**config.mk**
```make
export PLATFORM = asap7
export DESIGN_NAME = fb_write_arbiter_flat
export DESIGN_NICKNAME = d
export VERILOG_FILES = /design/src/rtl/fb_write_arbiter_if.sv /design/src/rtl/fb_write_arbiter.sv /design/src/flat_wrapper.sv
export SDC_FILE = /design/constraint.sdc
export NUM_CORES = 1
export LEC_CHECK = 0
export BUFFER_PORTS_ARGS = -buffer_cell BUFx4_ASAP7_75t_R
export CORE_ASPECT_RATIO = 2
export CORE_MARGIN = 2.5
export CORE_UTILIZATION = 45
export CORNER = BC
export CTS_CLUSTER_SIZE = 12
export DETAILED_ROUTE_END_ITERATION = 12
export PLACE_DENSITY_LB_ADDON = 0.05
export SYNTH_ARGS = -nofsm -noshare
export SYNTH_HDL_FRONTEND = slang
export SYNTH_SLANG_ARGS = --single-unit
```
**constraint.sdc**
```tcl
# times in ps, capacitances in fF
create_clock -name CLK -period 260 [get_ports CLK]
set_input_delay 26 -clock CLK [delete_from_list [all_inputs] [get_ports CLK]]
set_output_delay 26 -clock CLK [all_outputs]
set_load 1 [all_outputs]
```
**src/rtl/fb_write_arbiter_if.sv**
```systemverilog
// Pixel-write bus between three requesters, the arbiter and the framebuffer.
// The slave side is the arbiter; the master side drives requests and FB_READY.
interface fb_write_arbiter_if;
    logic       REQ0_VALID, REQ1_VALID, REQ2_VALID;
    logic       REQ0_READY, REQ1_READY, REQ2_READY;
    logic [7:0] REQ0_X, REQ0_Y, REQ1_X, REQ1_Y, REQ2_X, REQ2_Y;
    logic [2:0] REQ0_R, REQ0_G, REQ0_B;
    logic [2:0] REQ1_R, REQ1_G, REQ1_B;
    logic [2:0] REQ2_R, REQ2_G, REQ2_B;
    logic       FB_READY;
    logic [7:0] X, Y;
    logic [2:0] R, G, B;
    logic       WE;
    logic [1:0] OWNER;
    logic [15:0] CLIP_CNT;

    modport slave (
        input  REQ0_VALID, REQ1_VALID, REQ2_VALID,
        input  REQ0_X, REQ0_Y, REQ1_X, REQ1_Y, REQ2_X, REQ2_Y,
        input  REQ0_R, REQ0_G, REQ0_B,
        input  REQ1_R, REQ1_G, REQ1_B,
        input  REQ2_R, REQ2_G, REQ2_B,
        input  FB_READY,
        output REQ0_READY, REQ1_READY, REQ2_READY,
        output X, Y, R, G, B, WE, OWNER, CLIP_CNT
    );

    modport master (
        output REQ0_VALID, REQ1_VALID, REQ2_VALID,
        output REQ0_X, REQ0_Y, REQ1_X, REQ1_Y, REQ2_X, REQ2_Y,
        output REQ0_R, REQ0_G, REQ0_B,
        output REQ1_R, REQ1_G, REQ1_B,
        output REQ2_R, REQ2_G, REQ2_B,
        output FB_READY,
        input  REQ0_READY, REQ1_READY, REQ2_READY,
        input  X, Y, R, G, B, WE, OWNER, CLIP_CNT
    );
endinterface

```
**src/rtl/fb_write_arbiter.sv**
```systemverilog
// Three-way round-robin burst arbiter feeding one registered framebuffer write port.
// Optional clip window enabled by defining FB_ARB_CLIP_EN.
module fb_write_arbiter #(
    parameter int BURST_LEN = 16,
    parameter int CLIP_X0   = 0,
    parameter int CLIP_X1   = 255,
    parameter int CLIP_Y0   = 0,
    parameter int CLIP_Y1   = 255
) (
    input logic              CLK,
    input logic              NRST,
    fb_write_arbiter_if.slave bus
);
    localparam logic [0:0] ARB  = 1'b0;
    localparam logic [0:0] HOLD = 1'b1;

    if (BURST_LEN < 1 || BURST_LEN > 255) begin : g_bad_burst
        $error("fb_write_arbiter: BURST_LEN must be 1..255");
    end
    if (CLIP_X0 < 0 || CLIP_X1 > 255 || CLIP_X0 > CLIP_X1 ||
        CLIP_Y0 < 0 || CLIP_Y1 > 255 || CLIP_Y0 > CLIP_Y1) begin : g_bad_clip
        $error("fb_write_arbiter: clip window out of range");
    end

    logic [0:0] state_q, state_d;
    logic [1:0] ptr_q, ptr_d;
    logic [1:0] owner_q, owner_d;
    logic [7:0] cnt_q, cnt_d;
    logic [7:0] x_q, x_d, y_q, y_d;
    logic [2:0] r_q, r_d, g_q, g_d, b_q, b_d;
    logic       we_q, we_d;

    logic [2:0] vld;
    logic       slot_free;
    logic [1:0] c0, c1, c2;
    logic [1:0] win;
    logic       win_ok;
    logic       own_vld;
    logic [2:0] gnt;
    logic       xfer;
    logic [1:0] gidx;
    logic [7:0] px_x, px_y;
    logic [2:0] px_r, px_g, px_b;
    logic       px_keep;

    function automatic logic [1:0] inc3(input logic [1:0] i);
        return (i == 2'd2) ? 2'd0 : i + 2'd1;
    endfunction

    assign vld       = {bus.REQ2_VALID, bus.REQ1_VALID, bus.REQ0_VALID};
    assign slot_free = !we_q || bus.FB_READY;
    assign c0        = ptr_q;
    assign c1        = inc3(c0);
    assign c2        = inc3(c1);
    assign own_vld   = vld[owner_q];

    // Round-robin search starting at ptr_q.
    always_comb begin
        win    = c0;
        win_ok = 1'b1;
        if (vld[c0])      win = c0;
        else if (vld[c1]) win = c1;
        else if (vld[c2]) win = c2;
        else              win_ok = 1'b0;
    end

    always_comb begin
        gnt = 3'b000;
        if (NRST && slot_free) begin
            unique case (state_q)
                ARB:     if (win_ok)  gnt = 3'b001 << win;
                HOLD:    if (own_vld) gnt = 3'b001 << owner_q;
                default: gnt = 3'b000;
            endcase
        end
    end

    assign xfer = |gnt;
    assign gidx = (state_q == HOLD) ? owner_q : win;

    always_comb begin
        unique case (gidx)
            2'd0: begin
                px_x = bus.REQ0_X; px_y = bus.REQ0_Y;
                px_r = bus.REQ0_R; px_g = bus.REQ0_G; px_b = bus.REQ0_B;
            end
            2'd1: begin
                px_x = bus.REQ1_X; px_y = bus.REQ1_Y;
                px_r = bus.REQ1_R; px_g = bus.REQ1_G; px_b = bus.REQ1_B;
            end
            default: begin
                px_x = bus.REQ2_X; px_y = bus.REQ2_Y;
                px_r = bus.REQ2_R; px_g = bus.REQ2_G; px_b = bus.REQ2_B;
            end
        endcase
    end

`ifdef FB_ARB_CLIP_EN
    logic [15:0] clip_q, clip_d;
    int          xi, yi;

    always_comb begin
        xi      = int'(px_x);
        yi      = int'(px_y);
        px_keep = (xi >= CLIP_X0) && (xi <= CLIP_X1) &&
                  (yi >= CLIP_Y0) && (yi <= CLIP_Y1);
        clip_d  = clip_q;
        if (xfer && !px_keep && clip_q != 16'hFFFF)
            clip_d = clip_q + 16'd1;
    end

    always_ff @(posedge CLK) begin
        if (!NRST) clip_q <= '0;
        else       clip_q <= clip_d;
    end

    assign bus.CLIP_CNT = clip_q;
`else
    assign px_keep      = 1'b1;
    assign bus.CLIP_CNT = '0;
`endif

    always_comb begin
        state_d = state_q;
        ptr_d   = ptr_q;
        owner_d = owner_q;
        cnt_d   = cnt_q;
        unique case (state_q)
            ARB: begin
                if (xfer) begin
                    owner_d = win;
                    cnt_d   = 8'd1;
                    if (BURST_LEN > 1) state_d = HOLD;
                    else               ptr_d   = inc3(win);
                end
            end
            HOLD: begin
                if (xfer) begin
                    cnt_d = cnt_q + 8'd1;
                    if (cnt_q + 8'd1 == 8'(BURST_LEN)) begin
                        state_d = ARB;
                        ptr_d   = inc3(owner_q);
                    end
                end else if (!own_vld) begin
                    state_d = ARB;
                    ptr_d   = inc3(owner_q);
                end
            end
            default: state_d = ARB;
        endcase
    end

    // Output register: load on transfer, drain when the slot frees up.
    always_comb begin
        x_d  = x_q;
        y_d  = y_q;
        r_d  = r_q;
        g_d  = g_q;
        b_d  = b_q;
        we_d = we_q;
        if (xfer) begin
            x_d  = px_x;
            y_d  = px_y;
            r_d  = px_r;
            g_d  = px_g;
            b_d  = px_b;
            we_d = px_keep;
        end else if (slot_free) begin
            we_d = 1'b0;
        end
    end

    always_ff @(posedge CLK) begin
        if (!NRST) begin
            state_q <= ARB;
            ptr_q   <= '0;
            owner_q <= '0;
            cnt_q   <= '0;
            x_q     <= '0;
            y_q     <= '0;
            r_q     <= '0;
            g_q     <= '0;
            b_q     <= '0;
            we_q    <= 1'b0;
        end else begin
            state_q <= state_d;
            ptr_q   <= ptr_d;
            owner_q <= owner_d;
            cnt_q   <= cnt_d;
            x_q     <= x_d;
            y_q     <= y_d;
            r_q     <= r_d;
            g_q     <= g_d;
            b_q     <= b_d;
            we_q    <= we_d;
        end
    end

    assign bus.REQ0_READY = gnt[0];
    assign bus.REQ1_READY = gnt[1];
    assign bus.REQ2_READY = gnt[2];
    assign bus.X          = x_q;
    assign bus.Y          = y_q;
    assign bus.R          = r_q;
    assign bus.G          = g_q;
    assign bus.B          = b_q;
    assign bus.WE         = we_q;
    assign bus.OWNER      = owner_q;
endmodule

```
**src/flat_wrapper.sv**
```systemverilog
// flat-port wrapper written by rule: the top's interface ports become plain ports
module fb_write_arbiter_flat 
#(
    parameter int BURST_LEN = 16,
    parameter int CLIP_X0   = 0,
    parameter int CLIP_X1   = 255,
    parameter int CLIP_Y0   = 0,
    parameter int CLIP_Y1   = 255
)
  (CLK, NRST, bus_REQ0_VALID, bus_REQ1_VALID, bus_REQ2_VALID, bus_REQ0_X, bus_REQ0_Y, bus_REQ1_X, bus_REQ1_Y, bus_REQ2_X, bus_REQ2_Y, bus_REQ0_R, bus_REQ0_G, bus_REQ0_B, bus_REQ1_R, bus_REQ1_G, bus_REQ1_B, bus_REQ2_R, bus_REQ2_G, bus_REQ2_B, bus_FB_READY, bus_REQ0_READY, bus_REQ1_READY, bus_REQ2_READY, bus_X, bus_Y, bus_R, bus_G, bus_B, bus_WE, bus_OWNER, bus_CLIP_CNT);
  fb_write_arbiter_if bus_i ();
  input logic CLK;
  input logic NRST;
  input wire logic [$bits(bus_i.REQ0_VALID)-1:0] bus_REQ0_VALID;
  input wire logic [$bits(bus_i.REQ1_VALID)-1:0] bus_REQ1_VALID;
  input wire logic [$bits(bus_i.REQ2_VALID)-1:0] bus_REQ2_VALID;
  input wire logic [$bits(bus_i.REQ0_X)-1:0] bus_REQ0_X;
  input wire logic [$bits(bus_i.REQ0_Y)-1:0] bus_REQ0_Y;
  input wire logic [$bits(bus_i.REQ1_X)-1:0] bus_REQ1_X;
  input wire logic [$bits(bus_i.REQ1_Y)-1:0] bus_REQ1_Y;
  input wire logic [$bits(bus_i.REQ2_X)-1:0] bus_REQ2_X;
  input wire logic [$bits(bus_i.REQ2_Y)-1:0] bus_REQ2_Y;
  input wire logic [$bits(bus_i.REQ0_R)-1:0] bus_REQ0_R;
  input wire logic [$bits(bus_i.REQ0_G)-1:0] bus_REQ0_G;
  input wire logic [$bits(bus_i.REQ0_B)-1:0] bus_REQ0_B;
  input wire logic [$bits(bus_i.REQ1_R)-1:0] bus_REQ1_R;
  input wire logic [$bits(bus_i.REQ1_G)-1:0] bus_REQ1_G;
  input wire logic [$bits(bus_i.REQ1_B)-1:0] bus_REQ1_B;
  input wire logic [$bits(bus_i.REQ2_R)-1:0] bus_REQ2_R;
  input wire logic [$bits(bus_i.REQ2_G)-1:0] bus_REQ2_G;
  input wire logic [$bits(bus_i.REQ2_B)-1:0] bus_REQ2_B;
  input wire logic [$bits(bus_i.FB_READY)-1:0] bus_FB_READY;
  output wire logic [$bits(bus_i.REQ0_READY)-1:0] bus_REQ0_READY;
  output wire logic [$bits(bus_i.REQ1_READY)-1:0] bus_REQ1_READY;
  output wire logic [$bits(bus_i.REQ2_READY)-1:0] bus_REQ2_READY;
  output wire logic [$bits(bus_i.X)-1:0] bus_X;
  output wire logic [$bits(bus_i.Y)-1:0] bus_Y;
  output wire logic [$bits(bus_i.R)-1:0] bus_R;
  output wire logic [$bits(bus_i.G)-1:0] bus_G;
  output wire logic [$bits(bus_i.B)-1:0] bus_B;
  output wire logic [$bits(bus_i.WE)-1:0] bus_WE;
  output wire logic [$bits(bus_i.OWNER)-1:0] bus_OWNER;
  output wire logic [$bits(bus_i.CLIP_CNT)-1:0] bus_CLIP_CNT;
  assign bus_i.REQ0_VALID = bus_REQ0_VALID;
  assign bus_i.REQ1_VALID = bus_REQ1_VALID;
  assign bus_i.REQ2_VALID = bus_REQ2_VALID;
  assign bus_i.REQ0_X = bus_REQ0_X;
  assign bus_i.REQ0_Y = bus_REQ0_Y;
  assign bus_i.REQ1_X = bus_REQ1_X;
  assign bus_i.REQ1_Y = bus_REQ1_Y;
  assign bus_i.REQ2_X = bus_REQ2_X;
  assign bus_i.REQ2_Y = bus_REQ2_Y;
  assign bus_i.REQ0_R = bus_REQ0_R;
  assign bus_i.REQ0_G = bus_REQ0_G;
  assign bus_i.REQ0_B = bus_REQ0_B;
  assign bus_i.REQ1_R = bus_REQ1_R;
  assign bus_i.REQ1_G = bus_REQ1_G;
  assign bus_i.REQ1_B = bus_REQ1_B;
  assign bus_i.REQ2_R = bus_REQ2_R;
  assign bus_i.REQ2_G = bus_REQ2_G;
  assign bus_i.REQ2_B = bus_REQ2_B;
  assign bus_i.FB_READY = bus_FB_READY;
  assign bus_REQ0_READY = bus_i.REQ0_READY;
  assign bus_REQ1_READY = bus_i.REQ1_READY;
  assign bus_REQ2_READY = bus_i.REQ2_READY;
  assign bus_X = bus_i.X;
  assign bus_Y = bus_i.Y;
  assign bus_R = bus_i.R;
  assign bus_G = bus_i.G;
  assign bus_B = bus_i.B;
  assign bus_WE = bus_i.WE;
  assign bus_OWNER = bus_i.OWNER;
  assign bus_CLIP_CNT = bus_i.CLIP_CNT;
  fb_write_arbiter #(.BURST_LEN(BURST_LEN), .CLIP_X0(CLIP_X0), .CLIP_X1(CLIP_X1), .CLIP_Y0(CLIP_Y0), .CLIP_Y1(CLIP_Y1)) u_core (.CLK(CLK), .NRST(NRST), .bus(bus_i));
endmodule
```
==> results of run 1 <==
-- power by group --
part           internal [mW]  leakage [nW]  switching, mW
registers              0.282          6.32         0.0178
logic                  0.223          22.3          0.164
clock network         0.0695         0.598         0.0752
total                  0.575          29.3          0.257
-- placed cells by master (no fill, tap or decap), types with 4 or more instances in the layout --
master    instances
AND2x2            6
AND3x1            9
AND4x1            4
AO21x1           12
AO222x2          25
BUFx3             5
BUFx4           116
DFFHQNx1         39
INVx1            39
NAND2x1           9
NOR2x1            8
OA211x2           8
OA21x2           60
OR3x1             5
TIELOx1          16
-- area by class of cell --
type	count	area, um2
sequential	39	11.37
fill	435	29.57
tie	16	0.6998
timing repair buffer	117	11.91
inverter	42	1.895
clock buffer	8	0.8165
multi-input combinational	167	18.85
tap	92	2.683
-- logic make-up after synthesis --
kind of cell / Yosys count
AO/OA/AOI/OAI: 116
AND/OR/NAND/NOR: 51
flip-flops: 39
buffers and inverters: 83
other: 1
-- state kept, by name, indices dropped and copies added (netlist names) --
| register | cells |
|---|---|
| u_core.bus.R | 3 |
| u_core.bus.Y | 8 |
| u_core.cnt_q | 8 |
| u_core.state_q | 1 |
| u_core.bus.G | 3 |
| u_core.bus.X | 8 |
| u_core.bus.OWNER | 2 |
| u_core.bus.B | 3 |
| u_core.bus.WE | 1 |
| u_core.c0 | 2 |
-- worst max-delay path by stage --
stage / slack [ps] / cells past startpoint / start / to
3_5_place_dp: 14 / 7 / u_core.c0[1] / u_core.bus.G[0]
4_1_cts: 15 / 7 / u_core.c0[1] / u_core.bus.G[0]
2_1_floorplan: 39 / 9 / u_core.c0[1] / u_core.cnt_q[6]
6_report: 8 / 7 / u_core.c0[1] / u_core.bus.B[0]
5_1_grt: 4 / 7 / u_core.c0[1] / u_core.bus.G[0]
3_3_place_gp: 15 / 7 / u_core.c0[1] / u_core.bus.G[0]
-- metrics by stage --
stage | area, um2 | instances
2_1_floorplan | 36.49 | 305
3_3_place_gp | 47.41 | 473
3_5_place_dp | 47.41 | 473
4_1_cts | 48.23 | 481
5_1_grt | 48.23 | 481
6_report | 48.23 | 481
-- routing by layer --
| metal | routed length [um] | GRT usage, % | up-vias |
|---|---|---|---|
| M7 | 0 | 0 | - |
| M3 | 551 | 14.39 | 205 |
| M4 | 120 | 3.251 | 100 |
| M5 | 150 | 4.918 | 0 |
| M6 | 0 | 0 | 0 |
| M2 | 321 | 10.57 | 1598 |
| M1 | - | - | 1206 |
-- worst register-to-register path, stage delays in order, from the launching register on --
cell and delay [ps]:
DFFHQNx1 56, INVx1 23, OA21x2 23, OA21x2 22, AND3x1 15, OR2x2 37, AO222x2 56, OA21x2 18
-- synth_stat cells (2+ instances only) --
master / n
AND3x1: 9
AO222x2: 25
DFFHQNx1: 39
NAND2x1: 9
BUFx3: 7
INVx1: 39
OA211x2: 8
OR3x1: 5
NOR2x1: 8
OA21x2: 60
AND4x1: 4
OAI21x1: 3
INVx2: 2
AO21x1: 12
BUFx6f: 8
AOI211x1: 3
AO32x1: 3
OR2x2: 3
BUFx2: 26
AND2x2: 6
==> results by group, run 1 <==
Final layout
  • P&R area growth vs syn: 34.58%
  • Final design utilization: 61.99%
  • Share of cells above drive strength 1: 60.15%
  • Nets: 469
  • Ant. Diodes: 0

Timing
  • Slew Viols, Final: 0
  • Final setup TNS: 0 ps
  • Fin crit share: 96.74%
  • RSZ-0062 raised after global routing: no
  • Least-Margin Pin Slew: 81.44 ps
  • Min Clock Period, post-route: 251.5 ps
  • Fin Clk Skew: 2.275 ps
  • Normalized max-slew margin: 74.55%
  • Final worst-path setup slack: 8.489 ps
  • Fin. Hold Viols: 0
  • Fin Hold WS: 2.162 ps
  • Final setup viols: 0
  • Fmax achieved: 3976 MHz

Yosys
  • Cell area after synthesis: 35.84 um2
  • Post-synth top area share: 31.73%
  • Largest family of logic cells by synthesized area: compound AO/OA/AOI/OAI gates
  • Post-synth top area cell: DFFHQNx1
  • Syn. warnings: 1
  • Main area contributors after synthesis: DFFHQNx1, OA21x2, AO222x2, BUFx2, INVx1
  • Unique masters post-synth: 31
  • Syn Area/Cell: 0.1236 um2
  • Area share of fa/ha/maj cells after synthesis: 0%
  • Fraction of registers with async set/reset: 0%
  • Register bit total from synthesis: 39
  • Post-synth top flop: DFFHQNx1
  • Compound-gate portion of the synthesized area: 39.22%
  • Area fraction in and, or, nand and nor cells after synthesis: 13.38%
  • Xor/xnor cell area share of the yosys netlist: 0%
  • Synth Instances: 290
  • Register area share after synthesis: 31.73%

Clock tree
  • Clk root buf: BUFx4
  • Clock-pin slew on the worst setup and hold paths: 17 ps
  • CTS tree: done
  • Cts hold-fix bufs: 0
  • H-tree depth: 2
  • Cells resized by post-CTS repair: 0
  • Clock latency on the worst-skew pair: 42 ps
  • Longest Clk Path Bufs: 2
  • Post-CTS setup buffers: 0
  • Clock sink count: 39
  • Num CTS Buffers: 5

Power and ir drop
  • Total power after layout: 831.4 uW
  • Max rail drop VDD: 3.707 mV
  • Pwr/cell area: 17240 nW/um2
  • Leakage Power: 29.26 nW

Job
  • Max-cap viol count: 0

Critical path
  • Register-to-register setup slack: 8 ps
  • Crit path buffers/inverters: 1
  • Worst path required time: 300 ps
  • Cell repeated most along the worst path: OA21x2
  • Reg2Reg Depth: 7
  • CP max stage delay: 56 ps
  • Slowest cell on crit path: DFFHQNx1
  • R2R Path Start: u_core.c0[1]
  • Critical path class: reg2reg
  • Worst R2R End: u_core.bus.B[0]
  • Worst setup SP type: flip-flop
  • Crit end category: flip-flop
  • Crit-path cells: INVx1 -> OA21x2 -> OA21x2 -> AND3x1 -> OR2x2 -> AO222x2 -> OA21x2
  • CP Max Fanout: 25
  • Critical Path AT: 292 ps
  • Cell family with most CP delay: compound AO/OA/AOI/OAI gates

Route
  • Average routed wire per standard cell: 2.378 um
  • Initial DRC count: 104
  • Vias per cell: 6.464
  • Antenna Nets Post-Route: 0
  • Post-route DRC violation count: 0
  • Routed wire length: 1144 um
  • Drt pass-1 iters: 3
  • Via count: 3109

Placement
  • Worst slack at placement: 14.05 ps
  • DP HPWL: 937.4 um
  • # port buffers: 111
  • GP Congestion: 0.5681

GRT
  • Vias in the first global route: 3022
  • Global-route wire length before repair: 1660 um
  • Total gr overflow: 0
  • Largest net degree at the start of global routing: 41
  • Total GRT Usage: 6.781%

Status
  • Status: finished clean

Floorplan
  • Die W: 11.31 um
  • Die height: 17.62 um
  • I/O pin count: 128
  • Die footprint: 199.3 um2
  • Initial core utilization: 46.06%
  • Core Footprint: 77.80 um2
  • Cell row count: 46

Min path
  • Beginning of the worst hold path: NRST
  • Hold Path End: u_core.cnt_q[6]
  • Hold Path Stages: 3
  • HP Class: in2reg
Power figures use the tool's default switching activity.
==> run 2, diff against run 1 <==
- ABC_AREA: not set -> 1
- clock period: 260 -> 280 ps (I/O delays scaled with it)
==> run 2 against run 1 <==
Register-to-register slack is essentially flat. Fmax shrank 7.8%. Clock-buffer cell count shrank 2. Clock skew grew 0.37 ps. Core utilization grew 2.3 points. Largest cell class unchanged. Critical endpoint is now u_core.bus.X[2]. Combinational power grew to 3.1 times the previous value. Sequential cell count is the same.
==> results by group, run 2 <==
Timing
  • Fin crit share: 97.46%
  • Fmax achieved: 3665 MHz
  • Slew Viols, Final: 0
  • Least-Margin Pin Slew: 66.53 ps
  • Final worst-path setup slack: 7.119 ps
  • Normalized max-slew margin: 79.21%
  • Min Clock Period, post-route: 272.9 ps
  • Final setup viols: 0
  • Fin Clk Skew: 2.644 ps
  • Fin. Hold Viols: 0
  • RSZ-0062 raised after global routing: yes

Yosys
  • Post-synth top area cell: DFFHQNx1
  • Syn. warnings: 1
  • Syn Area/Cell: 0.1239 um2
  • Post-synth top area share: 27.74%
  • Post-synth top flop: DFFHQNx1
  • Top-count cell post-synth: INVx1
  • Synth cell count leaders: INVx1, DFFHQNx1, AOI21x1
  • Register area share after synthesis: 27.74%
  • Cell area after synthesis: 41.00 um2
  • Main area contributors after synthesis: DFFHQNx1, AOI221x1, AOI21x1, AND3x1, AO21x1
  • Fraction of registers with async set/reset: 0%
  • Synth Instances: 331
  • Register bit total from synthesis: 39
  • Unique masters post-synth: 31

Final layout
  • Commonest cells after routing, fill and taps aside: BUFx4, INVx1, AOI21x1, DFFHQNx1, AND3x1
  • Most common cell after layout, fill and taps aside: BUFx4
  • P&R area growth vs syn: 38.90%
  • Fillers: 517
  • Register area: 11.39 um2
  • Ant. Diodes: 0
  • Final design utilization: 64.29%
  • Nets: 542
  • Share of cells above drive strength 1: 41.13%
  • Area occupied by multi-input gates: 23.97 um2

Route
  • Antenna Nets Post-Route: 0
  • Drt pass-1 iters: 4
  • Post-route DRC violation count: 0
  • Via count: 3312
  • Routed wire length: 1191 um
  • Average routed wire per standard cell: 2.127 um
  • Initial DRC count: 51
  • Vias per cell: 5.914

GRT
  • Largest net degree at the start of global routing: 31
  • Total gr overflow: 0
  • Vias in the first global route: 3425
  • Global-route wire length before repair: 1750 um
  • Total GRT Usage: 6.470%

Power and ir drop
  • Pint: 923.0 uW
  • Net Sw Frac: 45.30%
  • P_sw: 764.2 uW
  • Max rail drop VDD: 7.508 mV
  • Combinational Power Share: 70.5%
  • Total power after layout: 1.687 mW
  • Clock power frac: 7.5%
  • Leakage Power: 33.49 nW
  • Pwr/cell area: 29630 nW/um2
  • Seq pwr share: 22.0%

Critical path
  • Critical Path AT: 306 ps
  • Critical path class: reg2reg
  • CP Max Fanout: 21
  • Crit end category: flip-flop
  • Worst setup SP type: flip-flop
  • Worst path required time: 313 ps

Status
  • Status: finished clean

Floorplan
  • Die W: 11.75 um
  • Core Footprint: 88.59 um2
  • Die footprint: 217.3 um2
  • Initial core utilization: 46.28%
  • Cell row count: 49
  • Die height: 18.50 um
  • I/O pin count: 128

Clock tree
  • Clock-pin slew on the worst setup and hold paths: 19 ps
  • Clock latency on the worst-skew pair: 43 ps
  • Num CTS Buffers: 5
  • CTS tree: done
  • Longest Clk Path Bufs: 2
  • Clk root buf: BUFx4
  • Clock sink count: 39
  • H-tree depth: 2

Placement
  • # port buffers: 111
  • Worst slack at placement: 1.705 ps
  • GP Congestion: 0.5509
  • DP HPWL: 999 um

Min path
  • HP Class: in2reg

Job
  • Max-cap viol count: 0
-- run 2: power by group through the flow --
stage | Clock [mW] | Combinational (mW) | Sequential [mW]
floorplan | 0 | 0.902 | 0.373
global placement | 0 | 1.09 | 0.378
detailed placement | 0 | 1.10 | 0.378
CTS | 0.128 | 1.11 | 0.372
global route | 0.133 | 1.25 | 0.375
finish | 0.126 | 1.19 | 0.371
-- run 2: per-layer routing --
layer	wire, um	share of wire, %	GRT usage, %
M7	0	0	0
M5	153	13	5.165
M4	153	13	5.022
M3	582	49	13.11
M2	302	25	8.730
M6	0	0	0
-- run 2: kinds of logic after synthesis --
kind of cell,count (synthesis),synth area share (%)
XOR/XNOR,2,0.8179
buffers and inverters,87,14.22
other,1,0.1067
AND/OR/NAND/NOR,92,22.58
flip-flops,39,27.74
AO/OA/AOI/OAI,110,34.53
-- run 2: through the flow --
step                      cell area (um2)  TNS, ps  hold WS (ps)  cells
after detailed placement            54.62        0         36.76    542
after global placement              54.62        0         36.26    542
after floorplan                     41.66        0         28.23    346
final                               56.95        0         2.003    560
after CTS                           55.80        0        0.7296    554
after global routing                56.95   -26.83        0.6174    560
-- run 2: final timing paths --
path	to	slack, ps	start	cells past startpoint
worst min-delay path	u_core.bus.WE	2	NRST	2
worst max-delay path	u_core.bus.X[2]	7	u_core.c0[0]	13
worst max register to register	u_core.bus.X[2]	7	u_core.c0[0]	13
worst min register to register	u_core.cnt_q[5]	37	u_core.cnt_q[5]	1
-- run 2: final cells by class --
cell class	instances	area share [%]
multi-input combinational	205	42.09
timing repair buffer	142	26.11
sequential	39	19.99
tap	98	5.018
inverter	52	4.275
tie	16	1.229
clock buffer	6	1.024
clock inverter	2	0.2560
-- run 2: critical path, cell delays in order, from the launching register on --
cell and delay, ps:
DFFHQNx2 54, NAND2x2 19, OAI21x1 12, OAI21x1 16, INVx2 10, AOI21x1 16, NOR2x2 13, BUFx6f 16
BUFx3 14, AO21x2 24, NOR2x2 12, BUFx12f 17, AOI221x1 21, AOI21x1 12
-- run 2: repair_timing --
action                     CTS  global route
setup buffers                5             3
pin swaps                    7             7
cloned                       0             3
hold buffers                 0             0
gates resized for setup      4            11
setup endpoints to repair    2            37
==> run 3, diff against run 2 <==
- CORE_ASPECT_RATIO: 2 -> not set
==> run 3 against run 2 <==
Via count down 0.54%. Critical endpoint is now bus_REQ0_READY. Design area down 1.2%. Clock-buffer cell count up 2. Largest power group unchanged.
==> results by group, run 3 (synthesized netlist as in run 2, its figures left out) <==
Final layout
  • Commonest cells after routing, fill and taps aside: BUFx4, INVx1, AOI21x1
  • Share of cells above drive strength 1: 42.06%
  • P&R area growth vs syn: 37.23%
  • Ant. Diodes: 0
  • Nets: 546
  • Most common cell after layout, fill and taps aside: BUFx4
  • Final design utilization: 64.49%

Power and ir drop
  • Max rail drop VDD: 9.199 mV
  • Leakage Power: 33.57 nW
  • Pwr/cell area: 29820 nW/um2

Route
  • Drt pass-1 iters: 4
  • Vias per cell: 6.169
  • M3 wire length: 495 um
  • Initial DRC count: 82
  • Routed M4 length: 158 um
  • Post-route DRC violation count: 0
  • Antenna Nets Post-Route: 0
  • Via count: 3294
  • Routed wire length: 1139 um
  • M2 wire length: 382 um
  • Average routed wire per standard cell: 2.133 um

Timing
  • Fmax achieved: 3638 MHz
  • Normalized max-slew margin: 74.24%
  • Fin crit share: 98.16%
  • Slew Viols, Final: 0
  • Least-Margin Pin Slew: 82.42 ps
  • Fin Hold WS: 5.392 ps
  • Fin. Hold Viols: 0
  • Min Clock Period, post-route: 274.8 ps
  • Final setup viols: 0
  • RSZ-0062 raised after global routing: yes
  • Fin Clk Skew: 3.871 ps

Min path
  • Beginning of the worst hold path: NRST
  • HP Class: in2reg
  • Hold Path End: u_core.bus.WE
  • Hold Path Stages: 2

Critical path
  • CP Max Fanout: 5
  • Worst setup SP type: flip-flop
  • Register-to-register setup slack: 6 ps
  • Critical path class: reg2out
  • Crit path from: u_core.c0[1]
  • Worst R2R End: u_core.bus.OWNER[1]
  • R2R Path Start: u_core.c0[1]
  • Critical Path AT: 247 ps
  • Reg2Reg Depth: 16
  • Crit end category: primary output
  • Worst path required time: 252 ps

Clock tree
  • Longest Clk Path Bufs: 2
  • H-tree depth: 2
  • Clock sink count: 39
  • CTS tree: done
  • Num CTS Buffers: 5
  • Clk root buf: BUFx2
  • Clock-pin slew on the worst setup and hold paths: 27 ps
  • Clock latency on the worst-skew pair: 39 ps

GRT
  • Total GRT Usage: 6.335%
  • Global-route wire length before repair: 1722 um
  • Total gr overflow: 0
  • Vias in the first global route: 3304
  • M2 usage in global routing: 11.89%
  • GR Layer Usage M3: 11.28%
  • GRT Max-Usage Layer: M2
  • GR Util M4: 4.860%
  • Largest net degree at the start of global routing: 31

Floorplan
  • Die footprint: 211.6 um2
  • Core Footprint: 87.25 um2
  • Die height: 14.55 um
  • Initial core utilization: 46.99%
  • I/O pin count: 128
  • Die W: 14.55 um
  • Cell row count: 34

Placement
  • GP Congestion: 0.5648
  • # port buffers: 111
  • DP HPWL: 934 um

Job
  • Max-cap viol count: 0

Status
  • Status: finished clean
## run 3: what timing repair did
item	in CTS	in global routing
hold buffers	0	0
pin swaps	2	16
resized for setup	6	12
gates cloned	0	2
setup endpoints to repair	31	38
setup buffers	5	10
## run 3: worst max-delay path by stage
stage / cells past startpoint / to / slack [ps]
after floorplan: 14 / u_core.cnt_q[7] / 4
after global placement: 13 / u_core.bus.WE / -2
after detailed placement: 14 / u_core.bus.B[1] / -8
after CTS: 13 / u_core.bus.B[1] / -0.2
after global routing: 11 / bus_REQ0_READY / -4
final: 12 / bus_REQ0_READY / 5
## run 3: final cells by class
class | count | area, um2
multi-input cells | 205 | 23.97
fillers | 499 | 30.98
flip-flops and latches | 39 | 11.40
tie cells | 16 | 0.6998
well taps | 68 | 1.983
repair buffers | 146 | 15.03
inverters | 52 | 2.435
clock buffers | 8 | 0.7436
## run 3: critical path, cell delays in order, from the launching register on
cell and delay (ps):
DFFHQNx2 58, BUFx3 19, NAND2x1 9, NAND2x1 8, AOI21x1 13, NAND2x2 9
AOI21x1 15, NOR2x2 14, NAND2x2 11, NOR2x1 10, OAI21x1 14, INVx1 10
BUFx4f 14
## run 3: power by group
part	total (mW)	internal [mW]	switching, mW
Clock	0.127	0.0574	0.0693
Combinational	1.18	0.538	0.639
Sequential	0.373	0.326	0.0477
## run 3: stage by stage
stage / area, um2 / setup WS, ps / cells / total power, mW / setup TNS, ps
CTS: 54.82 / -0.2216 / 522 / 1.603 / -0.2216
detailed placement: 53.42 / -8.118 / 509 / 1.460 / -111.6
global route: 56.26 / -3.762 / 534 / 1.755 / -8.447
floorplan: 41.66 / 4.403 / 346 / 1.275 / 0
finish: 56.26 / 5.153 / 534 / 1.678 / 0
global placement: 53.42 / -2.236 / 509 / 1.455 / -18.24
## run 3: per-layer routing
layer / share of wire, % / vias up
M1: - / 1362
M2: 34 / 1665
M3: 43 / 193
M4: 14 / 74
M5: 9.0 / 0
M6: 0 / 0
M7: 0 / -
